==> src/rtl/pb_debounce_pkg.sv <==
// ---------------------------------------------------------------------------
// pb_debounce_pkg
// Shared definitions for the multi-channel push-button debouncer:
//   - pb_state_t : per-channel debounce FSM state, 3-bit encoding
//   - cnt_width  : width needed for a counter that must hold 0..max_val
// ---------------------------------------------------------------------------
package pb_debounce_pkg;

  typedef enum logic [2:0] {
    PB_IDLE      = 3'd0,
    PB_CNT_PRESS = 3'd1,
    PB_PRESSED   = 3'd2,
    PB_STABLE    = 3'd3,
    PB_CNT_REL   = 3'd4,
    PB_RELEASED  = 3'd5
  } pb_state_t;

  function automatic int cnt_width(input int max_val);
    return (max_val < 1) ? 1 : $clog2(max_val + 1);
  endfunction

endpackage

==> src/rtl/pb_debouncer_multi_if.sv <==
// ---------------------------------------------------------------------------
// pb_debouncer_multi_if
// Bundles the button pins and the debounced outputs of pb_debouncer_multi.
//   i_pb             : raw asynchronous button inputs (board side)
//   o_status         : debounced level, 1 = pressed
//   o_pressed_pulse  : 1-cycle pulse on an accepted press
//   o_released_pulse : 1-cycle pulse on an accepted release
//   o_long_pulse     : 1-cycle pulse on a long press (0 when feature is off)
// Modports: master = the side that drives the pins and consumes the events,
//           slave  = the debouncer itself.
// ---------------------------------------------------------------------------
interface pb_debouncer_multi_if #(
  parameter int N_CH = 4
);
  logic [N_CH-1:0] i_pb;
  logic [N_CH-1:0] o_status;
  logic [N_CH-1:0] o_pressed_pulse;
  logic [N_CH-1:0] o_released_pulse;
  logic [N_CH-1:0] o_long_pulse;

  modport master (
    output i_pb,
    input  o_status,
    input  o_pressed_pulse,
    input  o_released_pulse,
    input  o_long_pulse
  );

  modport slave (
    input  i_pb,
    output o_status,
    output o_pressed_pulse,
    output o_released_pulse,
    output o_long_pulse
  );
endinterface

==> src/rtl/pb_debounce_ch.sv <==
// ---------------------------------------------------------------------------
// pb_debounce_ch
// One debounce channel: 2-FF synchroniser, optional polarity inversion,
// press/release debounce FSM with a shared stability counter, and (when
// PB_LONG_PRESS_EN is defined) a saturating long-press counter.
// Ports:
//   i_clk, i_rst       : clock, synchronous active-high reset
//   i_pb               : raw asynchronous button pin
//   o_status           : debounced level, 1 = pressed
//   o_pressed_pulse    : 1-cycle pulse on accepted press
//   o_released_pulse   : 1-cycle pulse on accepted release
//   o_long_pulse       : 1-cycle pulse after LONG_DELAY cycles held
// Macro: PB_LONG_PRESS_EN enables the long-press counter.
// All outputs are flops fed from the registered state, so they are glitch-free
// and appear one cycle after the FSM enters PRESSED/RELEASED.
// ---------------------------------------------------------------------------
module pb_debounce_ch
  import pb_debounce_pkg::*;
#(
  parameter int DELAY      = 15,
  parameter int LONG_DELAY = 1000,
  parameter bit INVERT     = 1'b0
) (
  input  logic i_clk,
  input  logic i_rst,
  input  logic i_pb,
  output logic o_status,
  output logic o_pressed_pulse,
  output logic o_released_pulse,
  output logic o_long_pulse
);

  if (DELAY < 2) begin : g_bad_delay
    $error("pb_debounce_ch: DELAY must be >= 2");
  end
  if (LONG_DELAY < 1) begin : g_bad_long
    $error("pb_debounce_ch: LONG_DELAY must be >= 1");
  end

  localparam int CW = cnt_width(DELAY);
  localparam logic [CW-1:0] CNT_LAST = CW'(DELAY - 1);

  logic [1:0]    sync_q, sync_d;
  pb_state_t     state_q, state_d;
  logic [CW-1:0] cnt_q, cnt_d;
  logic          status_q, status_d;
  logic          press_q, press_d;
  logic          rel_q, rel_d;
  logic          pb_s;
  logic          counting;

  always_comb begin
    sync_d   = {sync_q[0], i_pb};
    pb_s     = sync_q[1] ^ INVERT;
    state_d  = state_q;
    case (state_q)
      PB_IDLE:      if (pb_s) state_d = PB_CNT_PRESS;
      PB_CNT_PRESS: if (!pb_s) state_d = PB_IDLE;
                    else if (cnt_q >= CNT_LAST) state_d = PB_PRESSED;
      PB_PRESSED:   state_d = PB_STABLE;
      PB_STABLE:    if (!pb_s) state_d = PB_CNT_REL;
      PB_CNT_REL:   if (pb_s) state_d = PB_STABLE;
                    else if (cnt_q >= CNT_LAST) state_d = PB_RELEASED;
      PB_RELEASED:  state_d = PB_IDLE;
      default:      state_d = PB_IDLE;
    endcase
    // Counter only runs while the FSM stays in a counting state; any state
    // change restarts the stability window from zero.
    counting = (state_q == PB_CNT_PRESS) || (state_q == PB_CNT_REL);
    cnt_d    = (counting && (state_d == state_q)) ? cnt_q + 1'b1 : '0;
    status_d = (state_q == PB_PRESSED) || (state_q == PB_STABLE) ||
               (state_q == PB_CNT_REL);
    press_d  = (state_q == PB_PRESSED);
    rel_d    = (state_q == PB_RELEASED);
  end

  always_ff @(posedge i_clk) begin
    if (i_rst) begin
      // Synchroniser resets to the pin's idle level so the channel comes out
      // of reset reading "not pressed" regardless of polarity.
      sync_q   <= {2{INVERT}};
      state_q  <= PB_IDLE;
      cnt_q    <= '0;
      status_q <= 1'b0;
      press_q  <= 1'b0;
      rel_q    <= 1'b0;
    end else begin
      sync_q   <= sync_d;
      state_q  <= state_d;
      cnt_q    <= cnt_d;
      status_q <= status_d;
      press_q  <= press_d;
      rel_q    <= rel_d;
    end
  end

  assign o_status         = status_q;
  assign o_pressed_pulse  = press_q;
  assign o_released_pulse = rel_q;

`ifdef PB_LONG_PRESS_EN
  localparam int LW = cnt_width(LONG_DELAY);
  localparam logic [LW-1:0] LONG_MAX = LW'(LONG_DELAY);
  localparam logic [LW-1:0] LONG_PRE = LW'(LONG_DELAY - 1);

  logic [LW-1:0] long_cnt_q, long_cnt_d;
  logic          long_q, long_d;
  logic          held;

  always_comb begin
    held       = (state_q == PB_STABLE) || (state_q == PB_CNT_REL);
    long_cnt_d = long_cnt_q;
    long_d     = 1'b0;
    if (state_q == PB_IDLE) begin
      long_cnt_d = '0;
    end else if (held && (long_cnt_q != LONG_MAX)) begin
      // Saturating at LONG_MAX guarantees a single long pulse per press.
      long_cnt_d = long_cnt_q + 1'b1;
      long_d     = (long_cnt_q == LONG_PRE);
    end
  end

  always_ff @(posedge i_clk) begin
    if (i_rst) begin
      long_cnt_q <= '0;
      long_q     <= 1'b0;
    end else begin
      long_cnt_q <= long_cnt_d;
      long_q     <= long_d;
    end
  end

  assign o_long_pulse = long_q;
`else
  assign o_long_pulse = 1'b0;
`endif

endmodule

==> src/rtl/pb_debouncer_multi.sv <==
// ---------------------------------------------------------------------------
// pb_debouncer_multi
// N_CH independent push-button debouncers between board pins and control
// FSMs. Every output is synchronous to i_clk.
// Ports:
//   i_clk : clock
//   i_rst : synchronous, active-high reset
//   bus   : pb_debouncer_multi_if.slave (i_pb in; o_status, o_pressed_pulse,
//           o_released_pulse, o_long_pulse out; all N_CH wide)
// Parameters: N_CH channels, DELAY stability cycles, ACTIVE_LOW pin polarity,
//             LONG_DELAY long-press cycles.
// Macro: PB_LONG_PRESS_EN enables o_long_pulse; otherwise it is tied to 0.
// ---------------------------------------------------------------------------
module pb_debouncer_multi
  import pb_debounce_pkg::*;
#(
  parameter int N_CH       = 4,
  parameter int DELAY      = 15,
  parameter int ACTIVE_LOW = 0,
  parameter int LONG_DELAY = 1000
) (
  input  logic                  i_clk,
  input  logic                  i_rst,
  pb_debouncer_multi_if.slave   bus
);

  if (N_CH < 1) begin : g_bad_nch
    $error("pb_debouncer_multi: N_CH must be >= 1");
  end

  // Polarity is applied per channel after its synchroniser.
  localparam bit INVERT = (ACTIVE_LOW != 0);

  for (genvar i = 0; i < N_CH; i++) begin : g_ch
    pb_debounce_ch #(
      .DELAY      (DELAY),
      .LONG_DELAY (LONG_DELAY),
      .INVERT     (INVERT)
    ) u_ch (
      .i_clk            (i_clk),
      .i_rst            (i_rst),
      .i_pb             (bus.i_pb[i]),
      .o_status         (bus.o_status[i]),
      .o_pressed_pulse  (bus.o_pressed_pulse[i]),
      .o_released_pulse (bus.o_released_pulse[i]),
      .o_long_pulse     (bus.o_long_pulse[i])
    );
  end

endmodule

==> src/flat_wrapper.sv <==
// flat-port wrapper written by rule: the top's interface ports become plain ports
module pb_debouncer_multi_flat import pb_debounce_pkg::*;
#(
  parameter int N_CH       = 4,
  parameter int DELAY      = 15,
  parameter int ACTIVE_LOW = 0,
  parameter int LONG_DELAY = 1000
)
  (i_clk, i_rst, bus_i_pb, bus_o_status, bus_o_pressed_pulse, bus_o_released_pulse, bus_o_long_pulse);
  pb_debouncer_multi_if #(.N_CH(N_CH)) bus_i ();
  input  logic i_clk;
  input  logic i_rst;
  input wire logic [$bits(bus_i.i_pb)-1:0] bus_i_pb;
  output wire logic [$bits(bus_i.o_status)-1:0] bus_o_status;
  output wire logic [$bits(bus_i.o_pressed_pulse)-1:0] bus_o_pressed_pulse;
  output wire logic [$bits(bus_i.o_released_pulse)-1:0] bus_o_released_pulse;
  output wire logic [$bits(bus_i.o_long_pulse)-1:0] bus_o_long_pulse;
  assign bus_i.i_pb = bus_i_pb;
  assign bus_o_status = bus_i.o_status;
  assign bus_o_pressed_pulse = bus_i.o_pressed_pulse;
  assign bus_o_released_pulse = bus_i.o_released_pulse;
  assign bus_o_long_pulse = bus_i.o_long_pulse;
  pb_debouncer_multi #(.N_CH(N_CH), .DELAY(DELAY), .ACTIVE_LOW(ACTIVE_LOW), .LONG_DELAY(LONG_DELAY)) u_core (.i_clk(i_clk), .i_rst(i_rst), .bus(bus_i));
endmodule
==> config.mk <==
export PLATFORM = ihp-sg13g2
export DESIGN_NAME = pb_debouncer_multi_flat
export DESIGN_NICKNAME = d
export VERILOG_FILES = /design/src/rtl/pb_debounce_pkg.sv /design/src/rtl/pb_debouncer_multi_if.sv /design/src/rtl/pb_debounce_ch.sv /design/src/rtl/pb_debouncer_multi.sv /design/src/flat_wrapper.sv
export SDC_FILE = /design/constraint.sdc
export NUM_CORES = 1
export LEC_CHECK = 0
export ABC_AREA = 1
export BUFFER_PORTS_ARGS = -buffer_cell sg13g2_buf_2
export CAP_MARGIN = 20
export CORE_UTILIZATION = 52
export DETAILED_ROUTE_END_ITERATION = 7
export PLACE_DENSITY_LB_ADDON = 0.3
export SYNTH_ARGS = -nofsm -noshare
export SYNTH_HDL_FRONTEND = slang
export SYNTH_HIERARCHICAL = 1
export SYNTH_SLANG_ARGS = --single-unit
==> constraint.sdc <==
create_clock -name i_clk -period 0.93 [get_ports i_clk]
set_input_delay 0.1395 -clock i_clk [delete_from_list [all_inputs] [get_ports i_clk]]
set_output_delay 0.1395 -clock i_clk [all_outputs]
set_load 0.03 [all_outputs]
==> ihp-sg13g2_excerpts/config.mk <==
# From ihp-sg13g2/config.mk (excerpt)
# The design's config.mk overrides what is set with ?=.
export DONT_USE_CELLS += \
sg13g2_lgcp_1 \
sg13g2_sighold \
sg13g2_slgcp_1 \
sg13g2_dfrbp_2
export CORE_MARGIN ?= 17.5
export PLACE_DENSITY ?= 0.65
export MIN_ROUTING_LAYER    ?= Metal2
export MAX_ROUTING_LAYER    ?= Metal5
==> ihp-sg13g2_excerpts/tech.lef <==
# From ihp-sg13g2/lef/sg13g2_tech.lef (excerpt)
LAYER Metal2
  TYPE ROUTING ;
  DIRECTION VERTICAL ;
  PITCH 0.48 ;
  WIDTH 0.20 ;
END Metal2
LAYER Metal3
  TYPE ROUTING ;
  DIRECTION HORIZONTAL ;
  PITCH 0.42 ;
  WIDTH 0.20 ;
END Metal3
LAYER Metal4
  TYPE ROUTING ;
  DIRECTION VERTICAL ;
  PITCH 0.48 ;
  WIDTH 0.20 ;
END Metal4
LAYER Metal5
  TYPE ROUTING ;
  DIRECTION HORIZONTAL ;
  PITCH 0.42 ;
  WIDTH 0.20 ;
END Metal5
# From ihp-sg13g2/lef/sg13g2_stdcell.lef (excerpt)
SITE CoreSite
  CLASS CORE ;
  SIZE 0.48 BY 3.78 ;
END CoreSite
==> ihp-sg13g2_excerpts/setRC.tcl <==
# From ihp-sg13g2/setRC.tcl (excerpt)
# Resistance in kohm and capacitance in pF, per um of wire. Final timing uses extracted values instead.
set_layer_rc -layer Metal2 -resistance 2.53519E-03 -capacitance 1.69121E-04
set_layer_rc -layer Metal3 -resistance 1.54329E-03 -capacitance 1.82832E-04
set_layer_rc -layer Metal4 -resistance 6.31424E-04 -capacitance 1.66454E-04
set_layer_rc -layer Metal5 -resistance 6.84051E-04 -capacitance 8.57431E-05
set_wire_rc -signal -resistance 2.07259E-03 -capacitance 1.73072E-04
set_wire_rc -clock -resistance 2.48603E-03 -capacitance 1.44812E-04
==> ihp-sg13g2_excerpts/cells.lib <==
/* Excerpt of the cell library that the flow read, with its values unchanged. Cells: for some kinds
   of gate, the type with the most total area after synthesis (run 1). It also covers part of the
   worst setup path after layout (run 1). Some of that path's arcs have their delay table, in full.
   Further tables are examples, with their first few index points only. Other cells, attributes and
   tables are omitted. */
/* ihp-sg13g2/lib/sg13g2_stdcell_typ_1p20V_25C.lib */
library (sg13g2_stdcell_typ_1p20V_25C) {
  delay_model : table_lookup;
  capacitive_load_unit (1,pf);
  leakage_power_unit : "1pW";
  time_unit : "1ns";
  voltage_unit : "1V";
  input_threshold_pct_fall : 50;
  input_threshold_pct_rise : 50;
  nom_temperature : 25;
  nom_voltage : 1.2;
  output_threshold_pct_fall : 50;
  output_threshold_pct_rise : 50;
  slew_lower_threshold_pct_fall : 20;
  slew_lower_threshold_pct_rise : 20;
  slew_upper_threshold_pct_fall : 80;
  slew_upper_threshold_pct_rise : 80;
  operating_conditions (sg13g2_stdcell_typ_1p20V_25C) {
    process : 1;
    temperature : 25;
    voltage : 1.2;
  }
  lu_table_template (TIMING_DELAY_7x7ds1) {
    variable_1 : input_net_transition;
    variable_2 : total_output_net_capacitance;
  }
  power_lut_template (passive_POWER_7x1ds1) {
    variable_1 : input_transition_time;
  }
  cell (sg13g2_a21oi_1) {
    area : 9.072;
    cell_leakage_power : 114.477;
    pin (Y) {
      direction : "output";
      function : "!((A1*A2)+B1)";
      max_capacitance : 0.3;
    }
    pin (A1) {
      direction : "input";
      capacitance : 0.00301392;
    }
    pin (A2) {
      direction : "input";
      capacitance : 0.00304949;
    }
    pin (B1) {
      direction : "input";
      capacitance : 0.00287829;
    }
  }
  cell (sg13g2_a21oi_2) {
    area : 14.5152;
    pin (Y) {
      direction : "output";
      function : "!((A1*A2)+B1)";
      max_capacitance : 0.6;
      timing () {
        related_pin : "A1";
        timing_sense : negative_unate;
        timing_type : combinational;
        cell_rise (TIMING_DELAY_7x7ds1) {
          index_1 ("0.0186, 0.0966, 0.174, 0.3294, 0.6408, 1.263, 2.5074");
          index_2 ("0.001, 0.0468, 0.078, 0.1296, 0.216, 0.36, 0.6");
          values ( \
            "0.0426892, 0.17852, 0.269002, 0.418546, 0.668609, 1.08553, 1.78121", \
            "0.0672979, 0.210893, 0.301835, 0.45173, 0.702437, 1.11971, 1.81559", \
            "0.0802396, 0.238021, 0.330107, 0.480263, 0.7311, 1.14825, 1.84389", \
            "0.0951889, 0.285704, 0.384, 0.537452, 0.789222, 1.20678, 1.90207", \
            "0.110399, 0.361723, 0.476112, 0.64425, 0.905577, 1.32634, 2.02224", \
            "0.124845, 0.46811, 0.612654, 0.813549, 1.10723, 1.55231, 2.25791", \
            "0.1438, 0.608124, 0.804323, 1.06648, 1.4228, 1.93615, 2.69882" \
          );
        }
      }
    }
    pin (A1) {
      direction : "input";
      capacitance : 0.00581304;
    }
    pin (A2) {
      direction : "input";
      capacitance : 0.00608028;
    }
    pin (B1) {
      direction : "input";
      capacitance : 0.00564011;
    }
  }
  cell (sg13g2_dfrbpq_1) {
    area : 48.9888;
    cell_leakage_power : 510.516;
    pin (Q) {
      direction : "output";
      function : "IQ";
      max_capacitance : 0.3;
    }
    pin (CLK) {
      direction : "input";
      capacitance : 0.00276968;
      internal_power () {
        rise_power (passive_POWER_7x1ds1) {
          index_1 ("0.0186, 0.0966, 0.174");
          values ( \
            "0.0110468, 0.0106605, 0.0106869" \
          );
        }
      }
    }
    pin (D) {
      direction : "input";
      capacitance : 0.00141962;
    }
    pin (RESET_B) {
      direction : "input";
      capacitance : 0.00508666;
    }
    ff (IQ,IQN) {
      clear : "RESET_B'";
      clocked_on : "CLK";
      next_state : "D";
    }
  }
  cell (sg13g2_dfrbpq_2) {
    area : 50.8032;
    pin (Q) {
      direction : "output";
      function : "IQ";
      max_capacitance : 0.6;
      timing () {
        related_pin : "CLK";
        timing_sense : non_unate;
        timing_type : rising_edge;
        cell_fall (TIMING_DELAY_7x7ds1) {
          index_1 ("0.0186, 0.0966, 0.174, 0.3294, 0.6408, 1.263, 2.5074");
          index_2 ("0.001, 0.0468, 0.078, 0.1296, 0.216, 0.36, 0.6");
          values ( \
            "0.166796, 0.229169, 0.264228, 0.321604, 0.417295, 0.576601, 0.841756", \
            "0.204373, 0.266674, 0.301771, 0.359087, 0.454836, 0.614001, 0.879566", \
            "0.229688, 0.291984, 0.327085, 0.384473, 0.480137, 0.639458, 0.904642", \
            "0.266348, 0.328652, 0.363775, 0.42114, 0.516847, 0.676008, 0.941281", \
            "0.317347, 0.379652, 0.414753, 0.472102, 0.567793, 0.727, 0.992259", \
            "0.386113, 0.448498, 0.483598, 0.540978, 0.636648, 0.795895, 1.06114", \
            "0.47277, 0.535037, 0.570129, 0.627507, 0.723248, 0.882508, 1.14765" \
          );
        }
      }
    }
    pin (CLK) {
      direction : "input";
      capacitance : 0.00277906;
    }
    pin (D) {
      direction : "input";
      capacitance : 0.00142328;
    }
    pin (RESET_B) {
      direction : "input";
      capacitance : 0.00513072;
    }
    ff (IQ,IQN) {
      clear : "RESET_B'";
      clocked_on : "CLK";
      next_state : "D";
    }
  }
  cell (sg13g2_inv_1) {
    area : 5.4432;
    cell_leakage_power : 63.0032;
    pin (Y) {
      direction : "output";
      function : "!(A)";
      max_capacitance : 0.3;
    }
    pin (A) {
      direction : "input";
      capacitance : 0.00286745;
    }
  }
  cell (sg13g2_nand2_1) {
    area : 7.2576;
    cell_leakage_power : 81.2456;
    pin (Y) {
      direction : "output";
      function : "!(A*B)";
      max_capacitance : 0.3;
    }
    pin (A) {
      direction : "input";
      capacitance : 0.00288593;
    }
    pin (B) {
      direction : "input";
      capacitance : 0.00297812;
    }
  }
  cell (sg13g2_nor3_1) {
    area : 9.072;
    cell_leakage_power : 95.0841;
    pin (Y) {
      direction : "output";
      function : "!(A+B+C)";
      max_capacitance : 0.3;
    }
    pin (A) {
      direction : "input";
      capacitance : 0.00301098;
    }
    pin (B) {
      direction : "input";
      capacitance : 0.00302226;
    }
    pin (C) {
      direction : "input";
      capacitance : 0.00289876;
    }
  }
  cell (sg13g2_o21ai_1) {
    area : 9.072;
    pin (Y) {
      direction : "output";
      function : "!((A1+A2)*B1)";
      max_capacitance : 0.3;
      timing () {
        related_pin : "A1";
        timing_sense : negative_unate;
        timing_type : combinational;
        cell_rise (TIMING_DELAY_7x7ds1) {
          index_1 ("0.0186, 0.0966, 0.174, 0.3294, 0.6408, 1.263, 2.5074");
          index_2 ("0.001, 0.0234, 0.039, 0.0648, 0.108, 0.18, 0.3");
          values ( \
            "0.0668415, 0.223627, 0.330984, 0.508018, 0.804765, 1.29807, 2.12143", \
            "0.0953483, 0.256032, 0.363672, 0.540956, 0.837477, 1.33134, 2.15476", \
            "0.113884, 0.283765, 0.391799, 0.569293, 0.86581, 1.36012, 2.18272", \
            "0.14018, 0.334521, 0.447091, 0.626565, 0.923634, 1.41808, 2.24234", \
            "0.177062, 0.419033, 0.545726, 0.737104, 1.04045, 1.5361, 2.35958", \
            "0.230108, 0.545586, 0.69841, 0.92049, 1.25197, 1.76604, 2.59242", \
            "0.311662, 0.729801, 0.929623, 1.20332, 1.59581, 2.17108, 3.04503" \
          );
        }
      }
    }
    pin (A1) {
      direction : "input";
      capacitance : 0.00337155;
    }
    pin (A2) {
      direction : "input";
      capacitance : 0.0033406;
    }
    pin (B1) {
      direction : "input";
      capacitance : 0.00320963;
    }
  }
}
# Word level (Yosys, flattened, before mapping)
# Cells that the tools add are included.
# word_totals
reg_bits	48
inputBits	6
wordCells	112
# classes
addsub	4
order_cmp	4
eq_ne	24
muxes	28
n_bitwise	4
n_reduce_logical	24
# op_table
operator	count
two-way mux 3 bit	24
case mux 3 bit (5 select lines)	4
== test 3 x 2 -> 1 bit, second input constant	8
== test 3 bit, second input constant	8
adder 4 x 1 -> 4 bit, second input constant	4
greater-or-equal comparator 4 bit, second input constant	4
== test 3 x 1 -> 1 bit, second input constant	4
== test 3 bit	4
zero test 3 bit	4
logical OR 1 bit	12
OR reduction 2 bit	4
logical AND 1 bit	4
inverter 1 bit	4

# Logic depth before layout (Yosys ltp)
# Gate-level depths: netlist (run 1).
# logic_depth
word_depth	8
ltp_mapped	8

# Cells and area by module
# Netlist (run 1), hierarchy kept.
# modules_own_cells
module	instances	cells_per_inst	area_per_inst_um2	seq_area_each_um2
pb_debounce_ch	4	63	1030.6	587.9

# Worst setup path before layout (run 1)
# No wires, ideal clock.
# synth_timing
kind	register to register
startpoint	register u_core.g_ch[0].u_ch.state_q[1]
endpoint	register u_core.g_ch[0].u_ch.cnt_q[1]
setup_ns	0.126
t_arrival_ns	0.760
t_required_ns	0.804
path_slack_ns	0.044
stages_incl_launch_ff	6
n_path_buf	0
cell_sequence	dfrbpq_1 nand3b_1 o21ai_1 inv_1 a21oi_1 nor3_1
# synth_between
elab_chain_cells	7
elab_cells_between_ends	17
# synth_rtl
item	line	source
start, declared	pb_debounce_ch.sv:44	pb_state_t state_q, state_d;
start signal, assigned	pb_debounce_ch.sv:89	state_q <= state_d;
two-way mux 3 bit (on tied branches)	pb_debounce_ch.sv:63, pb_debounce_ch.sv:59	
two-way mux 3 bit (on tied branches)	pb_debounce_ch.sv:62, pb_debounce_ch.sv:58	
case mux 3 bit (5 select lines)	pb_debounce_ch.sv:56	case (state_q)
== test 3 bit	pb_debounce_ch.sv:70	cnt_d = (counting && (state_d == state_q)) ? cnt_q + 1'b1 : '0;
logical AND 1 bit (*)	pb_debounce_ch.sv:70	
inverter 1 bit (no line) (*)	--	
OR reduction 2 bit (no line) (*)	--	
end signal, assigned	pb_debounce_ch.sv:90	cnt_q <= cnt_d;
end, declared	pb_debounce_ch.sv:45	logic [CW-1:0] cnt_q, cnt_d;
# Mark *: on every way between the ends. The rest lies on a longest branch, timed or not.
# A chain may end at the register's enable or synchronous reset.

# Worst setup path after layout (run 1)
# layout_timing
startpoint	register u_core.g_ch[2].u_ch.state_q[0]
endpoint	register u_core.g_ch[2].u_ch.cnt_q[1]
# layout_between
elab_chain_cells	7
elab_cells_between_ends	17
# layout_rtl
item	line
start, declared	pb_debounce_ch.sv:44
start signal, assigned	pb_debounce_ch.sv:89
two-way mux 3 bit (on tied branches)	pb_debounce_ch.sv:63, pb_debounce_ch.sv:59
two-way mux 3 bit (on tied branches)	pb_debounce_ch.sv:62, pb_debounce_ch.sv:58
case mux 3 bit (5 select lines)	pb_debounce_ch.sv:56
== test 3 bit	pb_debounce_ch.sv:70
logical AND 1 bit (*)	pb_debounce_ch.sv:70
inverter 1 bit (no line) (*)	--
OR reduction 2 bit (no line) (*)	--
end signal, assigned	pb_debounce_ch.sv:90
end, declared	pb_debounce_ch.sv:45
# Marked as above.

# Cells and area after synthesis (run 1), for the excerpt's cell types
# synth_cells_by_type
cell_type	count	total_area_um2
dfrbpq_1	48	2351.5
nor3_1	28	254.0
nand2_1	28	203.2
a21oi_1	20	181.4
inv_1	20	108.9
o21ai_1	8	72.6
types not in the excerpt (14)	100	950.7
total	252	4122.3

# Worst setup path after layout (run 1), arc by arc
# Extracted parasitics: loads include the wires, and delays are computed at the effective capacitance, not at the whole load.
# layout_launch
kind	register to register
launch_clk_at_ns	0.2255
# layout_path_arcs
cell_type	pins	edge_in_out	wire_delay_in_ns	in_slew_ns	fanout	load_pF	arc_delay_ns
dfrbpq_2	CLK -> Q	rise -> fall	0.0000	0.0425	6	0.0334	0.2221
inv_2	A -> Y	fall -> rise	0.0004	0.0638	2	0.0066	0.0370
nand3_1	A -> Y	rise -> fall	0.0000	0.0286	2	0.0144	0.1293
o21ai_1	A1 -> Y	fall -> rise	0.0002	0.1378	1	0.0086	0.1617
nand2_2	B -> Y	rise -> fall	0.0001	0.1245	3	0.0121	0.0910
buf_4	A -> X	fall -> fall	0.0001	0.0564	1	0.0118	0.0881
a21oi_2	A1 -> Y	fall -> rise	0.0002	0.0251	4	0.0282	0.1255
nor3_2	A -> Y	rise -> fall	0.0002	0.1389	1	0.0032	0.0703
# layout_path_end
t_arrival_ns	1.1518
t_required_ns	1.0407
path_slack_ns	-0.1111

==> results of run 1 <==
[final cells by class]
class,count,area share [%]
flip-flops and latches,48,40.7
multi-input cells,168,31.3
repair buffers,120,16.7
tie cells,52,6.46
inverters,24,2.58
clock buffers,9,2.24
[state kept, by name (all words and copies together) (netlist names)]
name and cells:
u_core/g_ch.u_ch/o_status 4, u_core/g_ch.u_ch/sync_q 8, u_core/g_ch.u_ch/state_q 12, u_core/g_ch.u_ch/cnt_q 16
u_core/g_ch.u_ch/o_pressed_pulse 4, u_core/g_ch.u_ch/o_released_pulse 4
[metrics by stage]
stage                     hold WS [ns]  total power [mW]  setup TNS, ns  instance area (µm²)  std cells
after floorplan                  0.192              2.93              0                 4440        296
after global placement           0.249              2.97         -0.311                 5060        373
after detailed placement         0.250              2.97         -0.830                 5060        373
after CTS                       0.0447              3.75         -0.302                 5580        415
after global routing            0.0266              3.85          -2.87                 5840        421
final                           0.0577              3.73          -1.42                 5840        421
[critical path, stage by stage, from the launching register on]
cell and delay (ns):
dfrbpq_2 0.22, inv_2 0.04, nand3_1 0.13, o21ai_1 0.16, nand2_2 0.09, buf_4 0.09
a21oi_2 0.13, nor3_2 0.07
[power breakdown]
| part | total [mW] | switching [mW] | internal, mW |
|---|---|---|---|
| clock | 0.769 | 0.414 | 0.355 |
| combinational | 0.141 | 0.0930 | 0.0480 |
| sequential | 2.82 | 0.0118 | 2.81 |
| total | 3.73 | 0.518 | 3.22 |
[kinds of logic (layout without fill, tap and decap cells)]
logic type | count (synthesis) | after routing
XOR/XNOR | 8 | 8
AO/OA/AOI/OAI | 28 | 28
buffers and inverters | 28 | 153
AND/OR/NAND/NOR | 132 | 132
other | 8 | 52
flip-flops | 48 | 48
[routing by layer]
metal	up-vias	GRT usage, %	routed length, µm
Metal5	-	0	0
Metal1	1147	-	-
Metal4	0	0	179
Metal3	38	8.69	2620
Metal2	887	18.9	4530
[repair_timing]
| action | CTS | global route |
|---|---|---|
| pin swaps | 23 | 29 |
| endpoints found under the setup margin | 16 | 29 |
| gates resized for setup | 31 | 48 |
| setup buffers | 33 | 11 |
[synthesized netlist by cell type]
library cell,n
dfrbpq_1,48
nand2_1,28
nor3_1,28
a21oi_1,20
inv_1,20
nand3_1,20
nor2_1,20
nand2_2,8
nand2b_1,8
nor2b_1,8
o21ai_1,8
buf_1,4
inv_2,4
nand3b_1,4
nor2_2,4
nor3_2,4
tiehi,4
tielo,4
xnor2_1,4
xor2_1,4
[layout by cell type, fill, tap and decap left out]
master	n
buf_1	88
tiehi	48
dfrbpq_1	35
nor3_2	27
buf_2	25
nand3_1	20
nand2_1	19
nand2_2	17
buf_4	15
nor2_2	14
inv_1	13
dfrbpq_2	13
a21oi_1	11
inv_2	11
nor2_1	10
a21oi_2	9
nor2b_1	8
o21ai_1	8
nand2b_1	8
nor3_1	5
nand3b_1	4
xor2_1	4
xnor2_1	4
tielo	4
buf_8	1
[final timing paths]
path / to / slack (ns) / depth (start not counted)
setup / recovery: u_core/g_ch[2].u_ch/cnt_q[1] / -0.11 / 7
hold / removal: u_core/g_ch[0].u_ch/sync_q[0] / 0.06 / 2
setup reg to reg: u_core/g_ch[2].u_ch/cnt_q[1] / -0.11 / 7
hold reg to reg: u_core/g_ch[1].u_ch/sync_q[1] / 0.26 / 1
==> metrics, run 1 <==
Final nets 429; hpwl dp around 4600 µm; Synth top area share between 50% and 60%; fmax between 0.9 and 1 GHz; CP startpoint kind flip-flop; mean area per synthesized cell 16.4 µm²; global-route wire length before repair 11600 µm; Seq/Total Area, Yosys 57.0%; Hold Vio Cnt, Final 0; Final min period 1.04 ns; relative slew slack between 90% and 100%; Crit path arrival time approximately 1.2 ns; CTS tree done; First-pass DRT Iterations 4; vias 2072; Final Util 76.1%; largest family of logic cells by synthesized area simple AND/OR/NAND/NOR gates; clk sinks 48; FP Rows 23; global route overflow 0; status complete, but fails checks; pwr dens about 640 mW/mm²; Slew Viols, Final 0; Yosys warnings 8; Tot GR Track Use around 6.6%; Layout area overhead 41.7%; H-tree Lvls 3; Leakage 148 nW; HP Start bus_i_pb[0]; Via density 4.92; CP required ~1.0 ns; simple-gate share of the synthesized area about 29%; Placer Congestion 0.468; CTS Buf Count 9; CP endpoint kind flip-flop; number of synthesized register bits 48; vias in the first global route 2102; Final period util 112%; share of cells above drive strength 1 31.4%; largest net degree at the start of global routing 9; num tapcells 0; die area 0.0154 mm²; Core Region 0.00768 mm²; HP Class in2reg; CP Launch Point u_core/g_ch[2].u_ch/state_q[0]; cell taking the most area after synthesis dfrbpq_1; Cell variety after synth 20; I/O Pins 22; setup violation total in the final timing report 18; Setup Skew roughly 0.0032 ns; RSZ-0062 raised after global routing yes; Cell Area, Synth 0.00412 mm²; cells after synthesis 252; reg-to-reg startpoint u_core/g_ch[2].u_ch/state_q[0]; CP Class reg2reg; antenna violations before repair 0; CP max FO 6; Worst VDD drop 10000 µV; max-fanout violation count 0; DP Worst Slack -0.0805 ns; Port Buffers 17; Worst-path clk slew 0.04 ns; XOR/XNOR Fraction of Synth Area 2.82%; slack of the critical path -0.111 ns; post-synthesis compound-gate area fraction 6.16%; DRC viols 0; Max-cap violations 0; Initial DRC Count 89; area of the multi-input gates 0.00183 mm²; ANT cells 0; drt wl/cell 17.4 µm; Routed Antenna Nets 0; Horiz. Die Dim about 120 µm; die height 124 µm; Filler cells about 340; Root Driver buf_4; CTS max path bufs 2; Sequential Area 0.00238 mm²; worst-skew pair later-pin latency 0.23 ns; final WL roughly 7300 µm; synth top area cells dfrbpq_1 (57%), nor3_1 (6.2%), nand2_1 (4.9%), a21oi_1 (4.4%), nand3_1 (4.4%); failing checks setup timing; cts-stage hold buffer count 0; mux share of post-synthesis cell area 0%; Initial Utilization 53.7%; Worst Max-Slew Pin Slew 0.190 ns
(Power assumes the default switching activity.)
==> run 2, diff against run 1 <==
--- a/config.mk
+++ b/config.mk
@@ -11,6 +11,7 @@
 export CORE_UTILIZATION = 52
 export DETAILED_ROUTE_END_ITERATION = 7
 export PLACE_DENSITY_LB_ADDON = 0.3
+export SKIP_LAST_GASP = 1
 export SYNTH_ARGS = -nofsm -noshare
 export SYNTH_HDL_FRONTEND = slang
 export SYNTH_HIERARCHICAL = 1
==> constraint.sdc (replaced) <==
create_clock -name i_clk -period 0.93 [get_ports i_clk]
set_input_delay 0.093 -clock i_clk [delete_from_list [all_inputs] [get_ports i_clk]]
set_output_delay 0.093 -clock i_clk [all_outputs]
set_load 0.03 [all_outputs]
==> run 2 against run 1 <==
  * The run still ends with setup timing unresolved
  * Maximum frequency shrank 2.7%
  * Register-to-register slack lost 0.03 ns
  * Non-clock buffer count grew 3
  * Highest routed layer unchanged
  * Utilization grew 0.35 points
  * Combinational power grew 7%
  * Via count grew 3.9%
==> metrics, run 2 (same netlist as run 1, synthesis figures left out) <==
Worst-path clk slew around 0.050 ns; Leakage 150 nW; Worst VDD drop 5160 µV; Core Region between 0.007 and 0.008 mm²; status complete, but fails checks; share of cells above drive strength 1 30.7%; R2R setup slack -0.14 ns; CTS Buf Count 9; global route overflow 0; pwr dens between 600 and 700 mW/mm²; Max-cap violations 0; FP Rows 23; clk sinks 48; Final period util 115%; Slew Viols, Final 0; global-route wire length before repair 11900 µm; Metal3 WL 2770 µm; Largest register FFs 16; relative slew slack just over 90%; most frequent cells in the layout buf_1 (85), tiehi (48), dfrbpq_1 (36); Sequential Power Share 75.0%; Via density 5.08; Detail Route Metal4 WL 373 µm; final WL 7790 µm; H-tree Lvls 3; most common cell after layout, fill and taps aside buf_1; HP Class in2reg; setup violation total in the final timing report 18; hpwl dp 4750 µm; Switch Pwr 0.541 mW; area of the multi-input gates 0.00182 mm²; Setup Skew 0.00420 ns; Hold Vio Cnt, Final 0; DRC viols 0; fmax 0.935 GHz; CP startpoint kind flip-flop; Filler cells 321; num tapcells 0; Initial Utilization 53.7%; Sequential Area 0.00237 mm²; I/O Pins 22; Port Buffers 17; Root Driver buf_4; Final min period 1.07 ns; CTS max path bufs 2; Top reg by flops u_core/g_ch.u_ch/cnt_q; overall power about 3.8 mW; Crit path arrival time 1.18 ns; Final nets 432; largest net degree at the start of global routing 9; max-fanout violation count 0; CP Class reg2reg; drt wl/cell approximately 18 µm; Worst Max-Slew Pin Slew 0.161 ns; antenna violations before repair 0; WL Metal2 between 4000 and 5000 µm; worst-skew pair later-pin latency 0.23 ns; Initial DRC Count 102; CP max FO 6; Placer Congestion 0.468; vias in the first global route just over 2000; Routed Antenna Nets 0; ANT cells 0; die height 124 µm; Tot GR Track Use about 6.8%; slack of the critical path -0.140 ns; vias roughly 2200; CP required 1.04 ns; Horiz. Die Dim 124 µm; CP endpoint kind flip-flop; Layout area overhead 42.3%; CTS tree done; RSZ-0062 raised after global routing yes; final setup TNS -1.38 ns; die area 0.0154 mm²; failing checks setup timing; Sw Share 14.4%; First-pass DRT Iterations 4; combinational power share 4.0%; Regs by FF count u_core/g_ch.u_ch/cnt_q: 16 flops, u_core/g_ch.u_ch/state_q: 12 flops, u_core/g_ch.u_ch/sync_q: 8 flops; clock share of power 21.0%; Int Pwr 3.22 mW
-- run 2: cell count changes in the layout (fill, tap and decap cells not counted), sizes merged --
cell / previous run / this run
dlygate4sd3: 0 / 4
buf: 129 / 128
-- run 2: cell type report --
type / count / share of cell area (%)
Sequential cell: 48 / 40.4
Multi-Input combinational cell: 168 / 31.0
Timing Repair Buffer: 123 / 17.4
Tie cell: 52 / 6.43
Inverter: 24 / 2.54
Clock buffer: 9 / 2.23
-- run 2: routing by layer --
metal	part of all wire, %	global-route usage (%)
Metal2	60	20.1
Metal5	0	0
Metal4	4.8	0.275
Metal3	36	8.33
-- run 2: worst paths after layout --
kind / from / to / cells past startpoint
max: u_core/g_ch[0].u_ch/state_q[1] / u_core/g_ch[0].u_ch/cnt_q[0] / 7
min: i_rst / u_core/g_ch[2].u_ch/state_q[0] / 2
max reg2reg: u_core/g_ch[0].u_ch/state_q[1] / u_core/g_ch[0].u_ch/cnt_q[0] / 7
min reg2reg: u_core/g_ch[1].u_ch/sync_q[0] / u_core/g_ch[1].u_ch/sync_q[1] / 1
-- run 2: worst max-delay path, stage by stage, from the launching register on --
cell,delay [ns]
dfrbpq_2,0.22
inv_2,0.04
nand3_1,0.13
o21ai_1,0.15
nand2_2,0.11
buf_2,0.10
a21oi_2,0.14
nor3_2,0.08
-- run 2: power groups by stage --
| stage | Clock [mW] | Combinational [mW] | Sequential, mW |
|---|---|---|---|
| floorplan | 0 | 0.0758 | 2.85 |
| global placement | 0 | 0.114 | 2.85 |
| detailed placement | 0 | 0.116 | 2.85 |
| CTS | 0.806 | 0.125 | 2.82 |
| global route | 0.886 | 0.168 | 2.82 |
| finish | 0.790 | 0.151 | 2.82 |
-- run 2: through the flow --
stage | cell area, µm² | std cells | worst slack (ns) | hold slack, ns | utilization [%]
after global routing | 5870 | 424 | -0.188 | 0.0131 | 76.4
final | 5870 | 424 | -0.140 | 0.0371 | 76.4
after detailed placement | 5080 | 376 | -0.0783 | 0.248 | 66.2
after global placement | 5080 | 376 | -0.0371 | 0.247 | 66.2
after CTS | 5540 | 410 | -0.0344 | 0.000581 | 72.1
after floorplan | 4440 | 296 | 0.0444 | 0.146 | -
-- run 2: repair_timing --
item / CTS / global route
hold buffers: 0 / 4
endpoints found under the setup margin: 16 / 29
hold endpoints to repair: 0 / 4
cloned: 0 / 0
pin swaps: 24 / 33
setup buffers: 25 / 22
resized for setup: 28 / 50
==> run 3, diff against run 2 <==
--- a/config.mk
+++ b/config.mk
@@ -5,13 +5,14 @@
 export SDC_FILE = /design/constraint.sdc
 export NUM_CORES = 1
 export LEC_CHECK = 0
-export ABC_AREA = 1
+export ABC_AREA = 0
 export BUFFER_PORTS_ARGS = -buffer_cell sg13g2_buf_2
 export CAP_MARGIN = 20
-export CORE_UTILIZATION = 52
+export CORE_UTILIZATION = 53
 export DETAILED_ROUTE_END_ITERATION = 7
 export PLACE_DENSITY_LB_ADDON = 0.3
 export SKIP_LAST_GASP = 1
+export SLEW_MARGIN = 15
 export SYNTH_ARGS = -nofsm -noshare
 export SYNTH_HDL_FRONTEND = slang
 export SYNTH_HIERARCHICAL = 1
==> run 3 against run 2 <==
  * The flow now finishes without violations
  * Maximum frequency increased by 27%
  * Die area is 0.44% higher
  * Hold slack got worse by 0.021 ns
  * Clock power shrank 3.4%
  * Register-to-register slack improved by 0.23 ns
  * Total power decreased by 1.2%
  * Setup slack gained 0.23 ns
  * Critical path depth is 3 lower
  * Final area is 17% lower
  * Utilization decreased by 14 points
  * Global-route usage down 1.3 points
  * Largest cell class unchanged
  * Highest routed layer unchanged
==> metrics, run 3 <==
share of cells above drive strength 1 15.7%; most common cell after layout, fill and taps aside tiehi; Synth top area share 55.6%; Cell Area, Synth 0.00423 mm²; fmax 1.19 GHz; Hold Path Depth 2; CP max FO 6; HP Class in2reg; Final period util 90.4%; Layout area overhead 14.9%; Worst VDD drop 7810 µV; CP bufs+invs 0; Seq/Total Area, Yosys 55.6%; CP Launch Point u_core/g_ch[0].u_ch/state_q[2]; Horiz. Die Dim 124 µm; worst-skew pair later-pin latency approximately 0.23 ns; Port Buffers 17; ANT cells 0; DP Worst Slack 0.106 ns; Tot GR Track Use 5.48%; CP startpoint kind flip-flop; Worst Max-Slew Pin Slew 0.169 ns; max-fanout violation count 0; largest net degree at the start of global routing 9; CTS Buf Count 9; final WL 5620 µm; Max-cap violations 0; die area 0.0155 mm²; R2R setup slack 0.09 ns; Core Region around 0.0077 mm²; postcts setup bufs 0; hold endpoint u_core/g_ch[2].u_ch/sync_q[0]; Regs by FF count u_core/g_ch.u_ch/cnt_q: 16 flops, u_core/g_ch.u_ch/state_q: 12 flops, u_core/g_ch.u_ch/sync_q: 8 flops; WL Metal2 3350 µm; global route overflow 0; final setup TNS 0 ns; vias about 1600; die height around 120 µm; most frequent cell after synthesis dfrbpq_1; DRC viols 0; H-tree Lvls 3; Worst-path clk slew about 0.050 ns; slowest CP cell dfrbpq_1; reg-to-reg startpoint u_core/g_ch[0].u_ch/state_q[2]; Placer Congestion 0.486; Final min period 0.841 ns; placed cell area 0.00468 mm²; CP endpoint kind flip-flop; cell taking the most area after synthesis dfrbpq_1; pwr dens roughly 770 mW/mm²; HP Start bus_i_pb[2]; CP Class reg2reg; status complete, no violations; Largest register FFs 16; number of synthesized register bits 48; Setup Skew 0.00595 ns; num tapcells 0; Worst Reg-to-Reg Cells 4; Final nets 313; Initial Utilization 54.8%; Leakage 195 nW; Detail Route Metal4 WL 43 µm; I/O Pins 22; vias in the first global route about 1700; Post-synth top cells dfrbpq_1 (48), nor2b_1 (17), nor3_1 (17); global-route wire length before repair 9600 µm; CTS max path bufs 2; Initial DRC Count 57; Slew Viols, Final 0; Routed Antenna Nets 0; synth top area cells dfrbpq_1 (56%), nor2b_1 (3.6%), nor3_1 (3.6%), a21o_1 (3.0%), mux2_2 (2.8%); Top FF cell, synth dfrbpq_1; R2R Path End u_core/g_ch[0].u_ch/cnt_q[3]; Crit path arrival time 0.94 ns; most frequent cells in the layout tiehi (48), dfrbpq_1 (47), buf_2 (19); CTS tree done; Hold Vio Cnt, Final 0; Top reg by flops u_core/g_ch.u_ch/cnt_q; Final Cell Area a little under 0.005 mm²; Cell variety after synth 33; drt wl/cell 18.4 µm; Cell Chain, Critical Path nor2b_1, mux2_1, nand3_1, nor2_1; mean area per synthesized cell 18.6 µm²; Metal3 WL 2230 µm; Crit path max-delay family simple AND/OR/NAND/NOR gates; hpwl dp 4180 µm; Via density between 5 and 6; antenna violations before repair 0; RSZ-0062 raised after global routing no; Root Driver buf_4; First-pass DRT Iterations 4; slack of the critical path between 0.08 and 0.09 ns; FP Rows 23; Yosys warnings 8; CP required 1.03 ns; cells after synthesis between 200 and 250; relative slew slack 93.3%; max incr delay on CP 0.24 ns; clk sinks between 40 and 50; setup violation total in the final timing report 0
## run 3: worst max path at each step
stage | end | depth (start not counted)
finish | u_core/g_ch[0].u_ch/cnt_q[3] | 4
global placement | u_core/g_ch[0].u_ch/cnt_q[3] | 4
global route | u_core/g_ch[0].u_ch/cnt_q[3] | 4
floorplan | u_core/g_ch[0].u_ch/cnt_q[1] | 4
CTS | u_core/g_ch[0].u_ch/cnt_q[3] | 4
detailed placement | u_core/g_ch[0].u_ch/cnt_q[3] | 4
## run 3: logic make-up (layout without fill, tap and decap cells)
group                  count (synthesis)  count (layout)  synth area share (%)
AO/OA/AOI/OAI                         32              32                  8.15
XOR/XNOR                              12              12                  4.12
buffers and inverters                 19              53                  4.33
flip-flops                            48              48                  55.6
multiplexers                           7               7                  3.26
other                                  8              52                  1.37
AND/OR/NAND/NOR                      101             101                  23.1
## run 3: what timing repair did
item                                    in CTS  in global routing
gates resized for setup                      0                  1
hold buffers                                 0                  3
hold endpoints to repair                     0                  3
endpoints found under the setup margin       0                  2
## run 3: through the flow
step	cells	utilization, %	power, mW	hold WS, ns
2_1_floorplan	271	-	2.94	0.146
3_3_place_gp	293	60.6	2.98	0.246
3_5_place_dp	293	60.6	2.98	0.246
4_1_cts	302	62.3	3.74	0.000751
5_1_grt	305	62.9	3.84	-0.00526
6_report	305	62.9	3.72	0.0161
## run 3: layer usage
| metal | part of all wire (%) | track usage [%] | vias to the layer above |
|---|---|---|---|
| Metal1 | - | - | 912 |
| Metal2 | 60 | 15.4 | 679 |
| Metal3 | 40 | 7.57 | 14 |
| Metal4 | 0.77 | 0 | 0 |
| Metal5 | 0 | 0 | - |
## run 3: area by class of cell
class	count	area (µm²)
flip-flops and latches	48	2350
multi-input cells	152	1630
clock buffers	9	131
tie cells	52	377
fillers	413	2860
repair buffers	33	301
inverters	11	59.9
## run 3: power breakdown
| part | total, mW | switching [mW] | internal (mW) |
|---|---|---|---|
| Clock | 0.763 | 0.407 | 0.355 |
| Combinational | 0.128 | 0.0738 | 0.0538 |
| Sequential | 2.83 | 0.0163 | 2.81 |
